**src/rtl/cswap_serial_adder_pkg.sv**
```systemverilog
// Shared definitions for the bit-serial Fredkin adder: FSM states, width limits
// and the controlled-swap primitive used to build the full-adder cell.
package cswap_serial_adder_pkg;

    typedef enum logic [1:0] {
        S_IDLE = 2'd0,
        S_RUN  = 2'd1,
        S_DONE = 2'd2
    } state_t;

    localparam int WIDTH_MIN = 1;
    localparam int WIDTH_MAX = 32;

    function automatic bit width_ok(input int w);
        return (w >= WIDTH_MIN) && (w <= WIDTH_MAX);
    endfunction

    // Fredkin gate, selected rail only: passes p when c=0, q when c=1.
    // The complementary rail is garbage in every use here and is dropped.
    function automatic logic fswap(input logic c, input logic p, input logic q);
        return c ? q : p;
    endfunction

endpackage

```
**src/rtl/cswap_serial_adder_fa.sv**
```systemverilog
// One-bit full adder built from controlled swaps and constant ancillas only.
module fredkin_fa_bit
    import cswap_serial_adder_pkg::*;
(
    input  logic x,
    input  logic y,
    input  logic ci,
    output logic s,
    output logic co
);

    logic ny;
    logic p;
    logic np;

    // Ancillas 1/0 turn a swap into an inverter: c ? 0 : 1.
    assign ny = fswap(y, 1'b1, 1'b0);
    assign p  = fswap(x, y, ny);
    assign np = fswap(p, 1'b1, 1'b0);
    assign s  = fswap(ci, p, np);
    // Propagate picks the incoming carry; otherwise x == y and x is the carry.
    assign co = fswap(p, x, ci);

endmodule

```
**src/rtl/cswap_serial_adder.sv**
```systemverilog
// Bit-serial adder controller: captures operands, walks them LSB first through
// a single Fredkin full-adder cell and publishes {cout,sum} with a done pulse.
module cswap_serial_adder
    import cswap_serial_adder_pkg::*;
#(
    parameter int WIDTH = 8
) (
    input  logic             clk,
    input  logic             rst_n,
    input  logic             start,
    input  logic [WIDTH-1:0] a,
    input  logic [WIDTH-1:0] b,
    input  logic             cin,
    output logic             busy,
    output logic             done,
    output logic [WIDTH-1:0] sum,
    output logic             cout
);

    localparam int CW = (WIDTH > 1) ? $clog2(WIDTH) : 1;

    generate
        if (!width_ok(WIDTH)) begin : g_bad_width
            $error("cswap_serial_adder: WIDTH out of range 1..32");
        end
    endgenerate

    state_t           state;
    logic [WIDTH-1:0] a_sh;
    logic [WIDTH-1:0] b_sh;
    logic [WIDTH-1:0] acc;
    logic [WIDTH-1:0] acc_next;
    logic [CW-1:0]    cnt;
    logic             carry;
    logic             fa_s;
    logic             fa_co;

    fredkin_fa_bit u_fa (
        .x  (a_sh[0]),
        .y  (b_sh[0]),
        .ci (carry),
        .s  (fa_s),
        .co (fa_co)
    );

    generate
        if (WIDTH == 1) begin : g_acc1
            assign acc_next = fa_s;
        end else begin : g_accn
            assign acc_next = {fa_s, acc[WIDTH-1:1]};
        end
    endgenerate

    always_ff @(posedge clk) begin
        if (!rst_n) begin
            state <= S_IDLE;
            busy  <= 1'b0;
            done  <= 1'b0;
            sum   <= '0;
            cout  <= 1'b0;
            a_sh  <= '0;
            b_sh  <= '0;
            acc   <= '0;
            carry <= 1'b0;
            cnt   <= '0;
        end else begin
            case (state)
                S_IDLE: begin
                    done <= 1'b0;
                    if (start) begin
                        a_sh  <= a;
                        b_sh  <= b;
                        carry <= cin;
                        cnt   <= '0;
                        busy  <= 1'b1;
                        state <= S_RUN;
                    end
                end
                S_RUN: begin
                    acc   <= acc_next;
                    a_sh  <= a_sh >> 1;
                    b_sh  <= b_sh >> 1;
                    carry <= fa_co;
                    cnt   <= cnt + 1'b1;
                    if (cnt == CW'(WIDTH - 1)) begin
                        sum   <= acc_next;
                        cout  <= fa_co;
                        done  <= 1'b1;
                        state <= S_DONE;
                    end
                end
                S_DONE: begin
                    done  <= 1'b0;
                    busy  <= 1'b0;
                    state <= S_IDLE;
                end
                default: begin
                    done  <= 1'b0;
                    busy  <= 1'b0;
                    state <= S_IDLE;
                end
            endcase
        end
    end

endmodule

```
**config.mk**
```make
export PLATFORM = asap7
export DESIGN_NAME = cswap_serial_adder
export DESIGN_NICKNAME = d
export VERILOG_FILES = /design/src/rtl/cswap_serial_adder_pkg.sv /design/src/rtl/cswap_serial_adder_fa.sv /design/src/rtl/cswap_serial_adder.sv
export SDC_FILE = /design/constraint.sdc
export NUM_CORES = 1
export LEC_CHECK = 0
export ABC_AREA = 1
export ABC_CLOCK_PERIOD_IN_PS = 540
export BUFFER_PORTS_ARGS = -buffer_cell BUFx2_ASAP7_75t_R
export CORE_AREA = 1 1 9.5 9.7
export CORNER = TC
export CTS_CLUSTER_SIZE = 40
export DETAILED_ROUTE_END_ITERATION = 10
export DIE_AREA = 0 0 10.5 10.7
export HOLD_SLACK_MARGIN = 12.0
export SYNTH_ARGS = -nofsm -noshare
export SYNTH_HDL_FRONTEND = slang
export SYNTH_SLANG_ARGS = --single-unit
```
**constraint.sdc**
```tcl
# times in ps, capacitances in fF
create_clock -name clk -period 540 [get_ports clk]
set_clock_uncertainty 10 [all_clocks]
set_input_delay 108 -clock clk [delete_from_list [all_inputs] [get_ports clk]]
set_output_delay 108 -clock clk [all_outputs]
set_load 10 [all_outputs]
```
==> metrics.md, run 1 <==
| Metric | Value |
|---|---|
| 1st-pass router iterations | 4 |
| Net Sw Frac | 30.52% |
| Via count | 1834 |
| Worst R2R End | b_sh[3]$_SDFFE_PN0P_ |
| Sequential Power Share | 54.1% |
| Yosys top cell by area | DFFHQNx1 |
| Share of layout cells above drive strength 1 | 24.63% |
| Slew Limit Fails | 0 |
| Synth top area cells | DFFHQNx1 37%, NAND2x1 13%, AOI21x1 10% |
| Worst Tran Pin Value | 167.7 ps |
| Initial Util | 44.29% |
| Clk sinks | 40 |
| Cell row count | 31 |
| Placer Congestion | 0.4947 |
| Int Pwr | 124.6 µW |
| Post-synthesis simple-gate area fraction | 28.57% |
| Fin Setup TNS | 0 ps |
| Final Hold Vio Count | 0 |
| Number of global-route vias before repair | 1842 |
| Post-synthesis adder-cell area fraction | 0.6536% |
| Die width | 10.50 µm |
| Count of different cell masters after synthesis | 23 |
| Setup violations, final | 0 |
| Synth Net Count | 268 |
| Via-to-Cell Ratio | 5.491 |
| Main combinational cell family by area after synthesis | simple AND/OR/NAND/NOR gates |
| Grt total ovfl | 0 |
| Worst-case reg-to-reg path depth | 5 |
| R2R Setup Slk | 251 ps |
| Reg-to-Reg Start | state[1]$_SDFFE_PN0P_ |
| DP Worst Slack | 207.1 ps |
| Clk root buf | BUFx2 |
| Total CTS buffers | 5 |
| Final period utilization | 53.59% |
| Setup crit end kind | flip-flop |
| # fillers | 387 |
| Syn. warnings | 1 |
| Compound-cell area share of the yosys netlist | 21.57% |
| Post-CTS sizing | 0 |
| Clock Latency Late Sink | 53 ps |
| Diodes inserted | 0 |
| DRC marker count from the first detailed-route iteration | 43 |
| Die Area | 112.4 µm² |
| Xor/xnor share of the synthesized area | 0% |
| Die Y | 10.70 µm |
| Post-DP HPWL | 309.4 µm |
| CTS clock-pin slew for the worst setup and hold paths | 35 ps |
| Min-delay worst type | flip-flop to flip-flop |
| Most common cell in the synthesized netlist | NAND2x1 |
| Critical Path AT | 319 ps |
| #FFs+latches synth | 40 |
| Outcome | completed |
| Post-Route WL | 438 µm |
| Highest clock rate | 3.456 GHz |
| Worst EP required | 569 ps |
| PD cells | 5248 mW/mm² |
| Share of the synthesized area in the top cell type | 37.35% |
| Worst slew margin | 47.58% |
| Main synth FF type | DFFHQNx1 |
| RSZ-0062 raised after global routing | false |
| Syn Area/Cell | 0.1264 µm² |
| Clock power frac | 24.5% |
| Max-cap violations | 0 |
| Cts hold-fix bufs | 0 |
| CTS tree | done |
| NetSw | 54.76 µW |
| Core area | 70.51 µm² |
| Gr usage total | 5.295% |
| I/O pin count | 31 |
| WL/cell | 1.311 µm |
| Synth Cell Area | 31.23 µm² |
| Type of origin of the critical path | flip-flop |
| Worst VDD drop | 0.001102 V |
| # Post-CTS Setup Buffers | 0 |
| Cells after Synth | 247 |
| Worst Path Max Fanout | 18 |
| Worst setup path endpoint | b_sh[3]$_SDFFE_PN0P_ |
| CTS H-Tree Depth | 2 |
| Port Buffer Count | 30 |
| Remaining DRCs | 0 |
| Global-route wire length before repair | 765 µm |
| Pwr Total | 179.4 µW |
| Synth cell count leaders | 46 x NAND2x1, 40 x DFFHQNx1, 38 x INVx1 |
| Final worst setup slack | 250.6 ps |
| Critical path class | flip-flop to flip-flop |
| Clock Tree Buf Depth | 2 |
| Critical path startpoint | state[1]$_SDFFE_PN0P_ |
| Pin count of the biggest net entering global routing | 31 |
| Combinational power share | 21.4% |
| Layout Nets | 293 |
| Lkg Pwr | 25.96 nW |
| Syn-to-layout area delta | 9.478% |
| Post-route ant nets | 0 |
| Final Critical Period | 289.4 ps |
| Post-synth ARST share | 0% |
| Sequential area share after synthesis | 37.35% |
cell type report:
| class | count | area, µm² | area share [%] |
|---|---|---|---|
| Clock buffer | 7 | 0.5978 | 1.748 |
| Sequential cell | 40 | 11.66 | 34.12 |
| Inverter | 39 | 1.750 | 5.117 |
| Timing Repair Buffer | 33 | 2.508 | 7.335 |
| Tap cell | 62 | 1.808 | 5.288 |
| Multi-Input combinational cell | 153 | 15.86 | 46.40 |
per-layer routing:
layer  GRT usage, %  routed length, µm
M7                0                  0
M6                0                  0
M5            2.141                 17
M2            11.30                191
M3            10.20                196
M4            2.272                 33
worst min path at each step:
stage / startpoint / to / slack (ps) / cells past startpoint
floorplan: done$_SDFFE_PN0P_ / done$_SDFFE_PN0P_ / 42 / 1
global placement: done$_SDFFE_PN0P_ / done$_SDFFE_PN0P_ / 44 / 1
detailed placement: done$_SDFFE_PN0P_ / done$_SDFFE_PN0P_ / 44 / 1
CTS: done$_SDFFE_PN0P_ / done$_SDFFE_PN0P_ / 43 / 1
global route: done$_SDFFE_PN0P_ / done$_SDFFE_PN0P_ / 45 / 1
finish: done$_SDFFE_PN0P_ / done$_SDFFE_PN0P_ / 43 / 1
registers in the layout, summed over array words and instances (netlist names):
| signal | count |
|---|---|
| a_sh | 8 |
| acc | 7 |
| b_sh | 8 |
| busy | 1 |
| carry | 1 |
| cnt | 3 |
| cout | 1 |
| done | 1 |
| state | 2 |
| sum | 8 |
worst max-delay path, cell delays in order, from the launching register on:
cell and delay [ps]:
DFFHQNx1 78, INVx4 15, AOI21x1 79, BUFx6f 54, OAI21x1 16, AOI21x1 17
cells in the final DEF (no fill, tap or decap), types with 2 or more instances in the layout:
cell / Yosys / layout
NAND2x2: 2 / 2
AND2x2: 15 / 15
BUFx2: 2 / 35
DFFHQNx1: 40 / 40
BUFx4f: 2 / 2
NAND3x1: 5 / 5
AND3x2: 4 / 4
AO21x1: 4 / 4
NAND2x1: 46 / 46
OA21x2: 2 / 2
AND3x1: 3 / 3
INVx1: 38 / 38
NOR2x2: 3 / 3
BUFx3: 5 / 2
NOR2x1: 14 / 14
OAI21x1: 25 / 25
AOI21x1: 28 / 28
power by group through the flow:
stage	clock network, mW	registers (mW)	logic (mW)
final	0.0439	0.0970	0.0385
after global routing	0.0478	0.0973	0.0407
after CTS	0.0449	0.0970	0.0389
after detailed placement	0	0.101	0.0388
after global placement	0	0.101	0.0387
after floorplan	0	0.100	0.0374
cells by family (layout without fill, tap and decap cells):
logic type / count (synthesis) / count (layout)
AND/OR/NAND/NOR: 93 / 93
buffers and inverters: 54 / 79
adder cells (fa/ha/maj): 1 / 1
AO/OA/AOI/OAI: 59 / 59
flip-flops: 40 / 40
metrics by stage:
step / utilization (%) / hold slack, ps / cells / instance area (µm²)
after detailed placement: 47.64 / 44.08 / 327 / 33.59
after floorplan: - / 41.67 / 247 / 31.23
after global routing: 48.49 / 45.31 / 334 / 34.19
after global placement: 47.64 / 44.02 / 327 / 33.59
after CTS: 48.49 / 43.22 / 334 / 34.19
final: 48.49 / 42.52 / 334 / 34.19
(Power assumes the default switching activity.)
==> inputs of run 2 (changes only) <==
Settings changed: ABC_CLOCK_PERIOD_IN_PS 540 to 270.
Clock period 540 ps to 270 ps, I/O delays scaled along.
==> run 2 against run 1 <==
Against the previous run:
- total power rose by 92%
- non-clock buffer count rose by 7
- hold slack got worse by 19 ps
- clock-buffer cell count fell by 2
- routed wire length did not move
- highest routed layer unchanged
- combinational power rose by 110%
- critical path depth rose by 1
- sequential cell count did not move
==> metrics.md, run 2 (synthesis results as in run 1) <==
| Metric | Value |
|---|---|
| Clock Tree Buf Depth | 2 |
| Share of layout cells above drive strength 1 | 25.99% |
| RSZ-0062 raised after global routing | false |
| 1st-pass router iterations | 3 |
| Min-delay worst type | input pin to flip-flop |
| Diodes inserted | 0 |
| Remaining DRCs | 0 |
| Clock Latency Late Sink | 52 ps |
| R2R Setup Slk | 35 ps |
| CTS clock-pin slew for the worst setup and hold paths | 33 ps |
| Final period utilization | 87.07% |
| Final core occ | 49.23% |
| Highest clock rate | 4.254 GHz |
| CTS H-Tree Depth | 2 |
| Final worst setup slack | 34.91 ps |
| Global-route wire length before repair | 769 µm |
| Post-Route WL | 438 µm |
| Worst Path Max Fanout | 30 |
| Setup violations, final | 0 |
| Post-DP HPWL | 317.6 µm |
| Initial Util | 44.29% |
| Critical Path AT | 263 ps |
| Cell row count | 31 |
| Die Y | 10.70 µm |
| Port Buffer Count | 30 |
| Reg-to-Reg Start | state[0]$_SDFFE_PN0P_ |
| Slew Limit Fails | 0 |
| Final Hold Vio Count | 0 |
| Number of global-route vias before repair | 1841 |
| Post-route ant nets | 0 |
| Fin Setup TNS | 0 ps |
| Clk root buf | BUFx2 |
| PD cells | 9899 mW/mm² |
| Worst EP required | 298 ps |
| Core area | 70.51 µm² |
| Type of origin of the critical path | flip-flop |
| Lkg Pwr | 26.96 nW |
| Worst VDD drop | 0.002553 V |
| DRC marker count from the first detailed-route iteration | 16 |
| CTS tree | done |
| Placer Congestion | 0.4993 |
| Die width | 10.50 µm |
| Clk sinks | 40 |
| Grt total ovfl | 0 |
| Hold depth | 3 |
| Start point of the worst hold path | start |
| Most common cell after layout, fill and taps aside | NAND2x1 |
| Via-to-Cell Ratio | 5.445 |
| WHS Endpoint | busy$_SDFFE_PN0P_ |
| WL/cell | 1.292 µm |
| Total CTS buffers | 5 |
| Largest registers | a_sh (8), b_sh (8), sum (8) |
| Gr usage total | 5.328% |
| I/O pin count | 31 |
| Outcome | completed |
| # fillers | 403 |
| # Post-CTS Setup Buffers | 0 |
| Syn-to-layout area delta | 11.16% |
| DP Worst Slack | 32.27 ps |
| Max-cap violations | 0 |
| Worst Tran Pin Value | 121.5 ps |
| Setup crit end kind | flip-flop |
| Layout Nets | 300 |
| Pin count of the biggest net entering global routing | 31 |
| Critical path class | flip-flop to flip-flop |
| Die Area | 112.4 µm² |
| Most frequent cells in the layout | 46 x NAND2x1, 40 x DFFHQNx1, 38 x INVx1 |
| Worst-case reg-to-reg path depth | 6 |
| Worst R2R End | b_sh[5]$_SDFFE_PN0P_ |
| Worst slew margin | 62.02% |
| Via count | 1846 |
| Final Critical Period | 235.1 ps |
==> run 2: through the flow <==
stage / total power [mW] / hold WS, ps / cell area, µm² / cells
3_5_place_dp: 0.2814 / 45.28 / 34.20 / 332
3_3_place_gp: 0.2811 / 44.79 / 34.20 / 332
4_1_cts: 0.3469 / 22.44 / 34.72 / 339
6_report: 0.3436 / 24.01 / 34.72 / 339
5_1_grt: 0.3555 / 20.66 / 34.72 / 339
2_1_floorplan: 0.2747 / 41.67 / 31.23 / 247
==> run 2: worst max path at each step <==
stage,start,cells past startpoint,end,slack (ps)
6_report,state[0]$_SDFFE_PN0P_,6,b_sh[5]$_SDFFE_PN0P_,35
5_1_grt,state[0]$_SDFFE_PN0P_,6,sum[3]$_SDFFE_PN0P_,24
4_1_cts,state[0]$_SDFFE_PN0P_,6,sum[3]$_SDFFE_PN0P_,36
3_5_place_dp,rst_n,4,acc[7]$_SDFFE_PN0P_,32
3_3_place_gp,rst_n,4,acc[4]$_SDFFE_PN0P_,35
2_1_floorplan,state[1]$_SDFFE_PN0P_,5,acc[3]$_SDFFE_PN0P_,52
==> run 2: repair_timing <==
| action | in CTS | in global routing |
|---|---|---|
| hold endpoints to repair | 2 | 0 |
| resized for setup | 0 | 0 |
| hold buffers | 2 | 0 |
==> run 2: critical path, stage by stage (launching register included) <==
cell,delay [ps]
DFFHQNx1,78
INVx1,17
NAND2x1,16
BUFx6f,40
NAND2x1,15
AND2x2,24
AOI21x1,12
==> run 2: power breakdown <==
| group | switching [mW] | leakage [nW] | internal, mW |
|---|---|---|---|
| Clock | 0.0511 | 0.341 | 0.0192 |
| Combinational | 0.0489 | 17.7 | 0.0312 |
| Sequential | 0.00546 | 8.95 | 0.188 |
==> run 2: final cells by class <==
type	count	area, µm²	share of cell area (%)
well taps	62	1.808	5.208
clock buffers	5	0.3645	1.050
repair buffers	40	3.266	9.408
inverters	39	1.750	5.040
multi-input cells	153	15.86	45.69
flip-flops and latches	40	11.66	33.60
==> run 2: layer usage <==
layer / vias up / wire, µm / part of all wire, % / GRT usage (%)
M7: - / 0 / 0 / 0
M6: 0 / 0 / 0 / 0
M5: 0 / 16 / 3.7 / 1.989
M4: 21 / 32 / 7.3 / 2.308
M3: 55 / 198 / 45 / 10.00
M2: 953 / 190 / 43 / 11.80
M1: 817 / - / - / -
==> inputs of run 3 (changes only) <==
Settings changed: ABC_CLOCK_PERIOD_IN_PS 270 to 220.
Clock period 270 ps to 220 ps, I/O delays scaled along.
==> run 3 against run 2 <==
Against the previous run:
- hold slack got worse by 11 ps
- utilization increased by 5.9 points
- fmax increased by 9.0%
- setup slack got worse by 31 ps
- sequential cell count unchanged
- register-to-register slack got worse by 31 ps
- combinational power increased by 45%
- routed wire length increased by 5.9%
- clock power increased by 130%
- final area increased by 12%
- sequential power increased by 23%
- global-route usage increased by 0.23 points
- critical endpoint is now sum[5]$_SDFFE_PN0P_
- largest power group unchanged
- highest routed layer unchanged
==> metrics.md, run 3 (synthesis results as in run 1) <==
| Metric | Value |
|---|---|
| Hold depth | 4 |
| Worst slew margin | 75.32% |
| Critical path class | flip-flop to flip-flop |
| PD cells | 13340 mW/mm² |
| Lkg Pwr | 34.04 nW |
| Grt total ovfl | 0 |
| Combinational power share | 22.4% |
| Placed instance count | 343 |
| CTS H-Tree Depth | 2 |
| Die width | 10.50 µm |
| Largest registers | a_sh (8), b_sh (8), sum (8) |
| Min-delay worst type | input pin to flip-flop |
| Clock power frac | 31.9% |
| Setup crit end kind | flip-flop |
| CTS clock-pin slew for the worst setup and hold paths | 41 ps |
| Final period utilization | 98.07% |
| Total CTS buffers | 5 |
| Int Pwr | 371.3 µW |
| Clk root buf | BUFx2 |
| Post-route ant nets | 0 |
| Max-cap violations | 0 |
| Gr usage total | 5.563% |
| Via count | 2006 |
| Worst Path Max Fanout | 21 |
| Core area | 70.51 µm² |
| DRC marker count from the first detailed-route iteration | 29 |
| Syn-to-layout area delta | 24.37% |
| Highest clock rate | 4.635 GHz |
| Post-layout instance area | 38.84 µm² |
| Post-DP HPWL | 344.3 µm |
| Die Area | 112.4 µm² |
| Outcome | completed |
| Placer Congestion | 0.5015 |
| # fillers | 414 |
| Global-route wire length before repair | 818 µm |
| WL/cell | 1.244 µm |
| Die Y | 10.70 µm |
| Worst VDD drop | 0.004407 V |
| Critical Path AT | 249 ps |
| Non-Filler Instances | 373 |
| Number of global-route vias before repair | 1985 |
| Clock Tree Buf Depth | 2 |
| CTS tree | done |
| Clock Latency Late Sink | 55 ps |
| Via-to-Cell Ratio | 5.378 |
| Pin count of the biggest net entering global routing | 29 |
| Share of layout cells above drive strength 1 | 34.41% |
| Sequential Power Share | 45.7% |
| Clk sinks | 40 |
| Most common cell after layout, fill and taps aside | NAND2x1 |
| Final Critical Period | 215.8 ps |
| Final Hold Vio Count | 0 |
| Post-Route WL | 464 µm |
| Cell row count | 31 |
| Worst Tran Pin Value | 78.96 ps |
| Port Buffer Count | 30 |
| 1st-pass router iterations | 3 |
| Remaining DRCs | 0 |
| Type of origin of the critical path | flip-flop |
| DP Worst Slack | 1.336 ps |
| Slew Limit Fails | 0 |
| NetSw | 146.9 µW |
| Most frequent cells in the layout | 46 x NAND2x1, 40 x BUFx2, 39 x DFFHQNx1 |
| Net Sw Frac | 28.35% |
| Diodes inserted | 0 |
| Worst EP required | 253 ps |
| RSZ-0062 raised after global routing | true |
| I/O pin count | 31 |
| Dpl cell area | 35.28 µm² |
| Initial Util | 44.29% |
| Worst-case reg-to-reg path depth | 5 |
| Layout Nets | 331 |
| Setup violations, final | 0 |
| Final worst setup slack | 4.249 ps |
| Pwr Total | 518.3 µW |
## run 3: cell count changes in the layout (fill, tap and decap cells not counted)
cell / before / now
BUFx6f: 4 / 12
BUFx2: 37 / 40
DFFHQNx2: 0 / 1
DFFHQNx1: 40 / 39
BUFx24: 0 / 1
INVx3: 0 / 1
BUFx4f: 0 / 5
BUFx3: 4 / 18
BUFx10: 0 / 2
## run 3: worst paths after layout
path / to / slack, ps / start
worst min-delay path: a_sh[7]$_SDFFE_PN0P_ / 13 / a[7]
worst max register to register: sum[5]$_SDFFE_PN0P_ / 4 / state[1]$_SDFFE_PN0P_
worst min register to register: acc[4]$_SDFFE_PN0P_ / 48 / acc[5]$_SDFFE_PN0P_
worst max-delay path: sum[5]$_SDFFE_PN0P_ / 4 / state[1]$_SDFFE_PN0P_
## run 3: final cells by class
class                           count  area (µm²)  area share (%)
Clock inverter                      1     0.07290          0.1877
Clock buffer                        7       1.006           2.590
Inverter                           39       1.750           4.505
Multi-Input combinational cell    153       15.86           40.84
Tap cell                           62       1.808           4.655
Timing Repair Buffer               71       6.663           17.15
Sequential cell                    40       11.68           30.07
## run 3: worst max-delay path, stage by stage, from the launching register on
cell,delay [ps]
DFFHQNx1,79
NAND2x1,22
BUFx10,36
NOR2x2,25
NOR2x1,17
NOR2x1,11
## run 3: routing by layer
layer / GRT usage, % / share of wire, % / wire (µm)
M2: 12.13 / 42 / 197
M7: 0 / 0 / 0
M3: 11.01 / 47 / 218
M4: 2.236 / 6.7 / 31
M6: 0 / 0 / 0
M5: 1.683 / 3.7 / 17
## run 3: power groups by stage
| stage | Combinational [mW] | Clock (mW) | Sequential, mW |
|---|---|---|---|
| after floorplan | 0.0918 | 0 | 0.245 |
| after global placement | 0.107 | 0 | 0.247 |
| after detailed placement | 0.107 | 0 | 0.247 |
| after CTS | 0.113 | 0.168 | 0.237 |
| after global routing | 0.122 | 0.172 | 0.238 |
| final | 0.116 | 0.165 | 0.237 |
## run 3: metrics by stage
stage          util, %  TNS [ps]  hold WS (ps)
6_report         55.09         0         12.88
3_3_place_gp     50.04         0         43.98
5_1_grt          55.09    -54.92         12.21
2_1_floorplan        -         0         41.67
4_1_cts          53.64         0         12.26
3_5_place_dp     50.04         0         44.74
## run 3: what timing repair did
action / 4_1_cts / 5_1_grt
resized for setup: 12 / 20
endpoints found under the hold margin: 16 / 0
hold buffers: 16 / 0
cloned: 0 / 0
pin swaps: 0 / 1
setup endpoints to repair: 14 / 36
setup buffers: 1 / 5
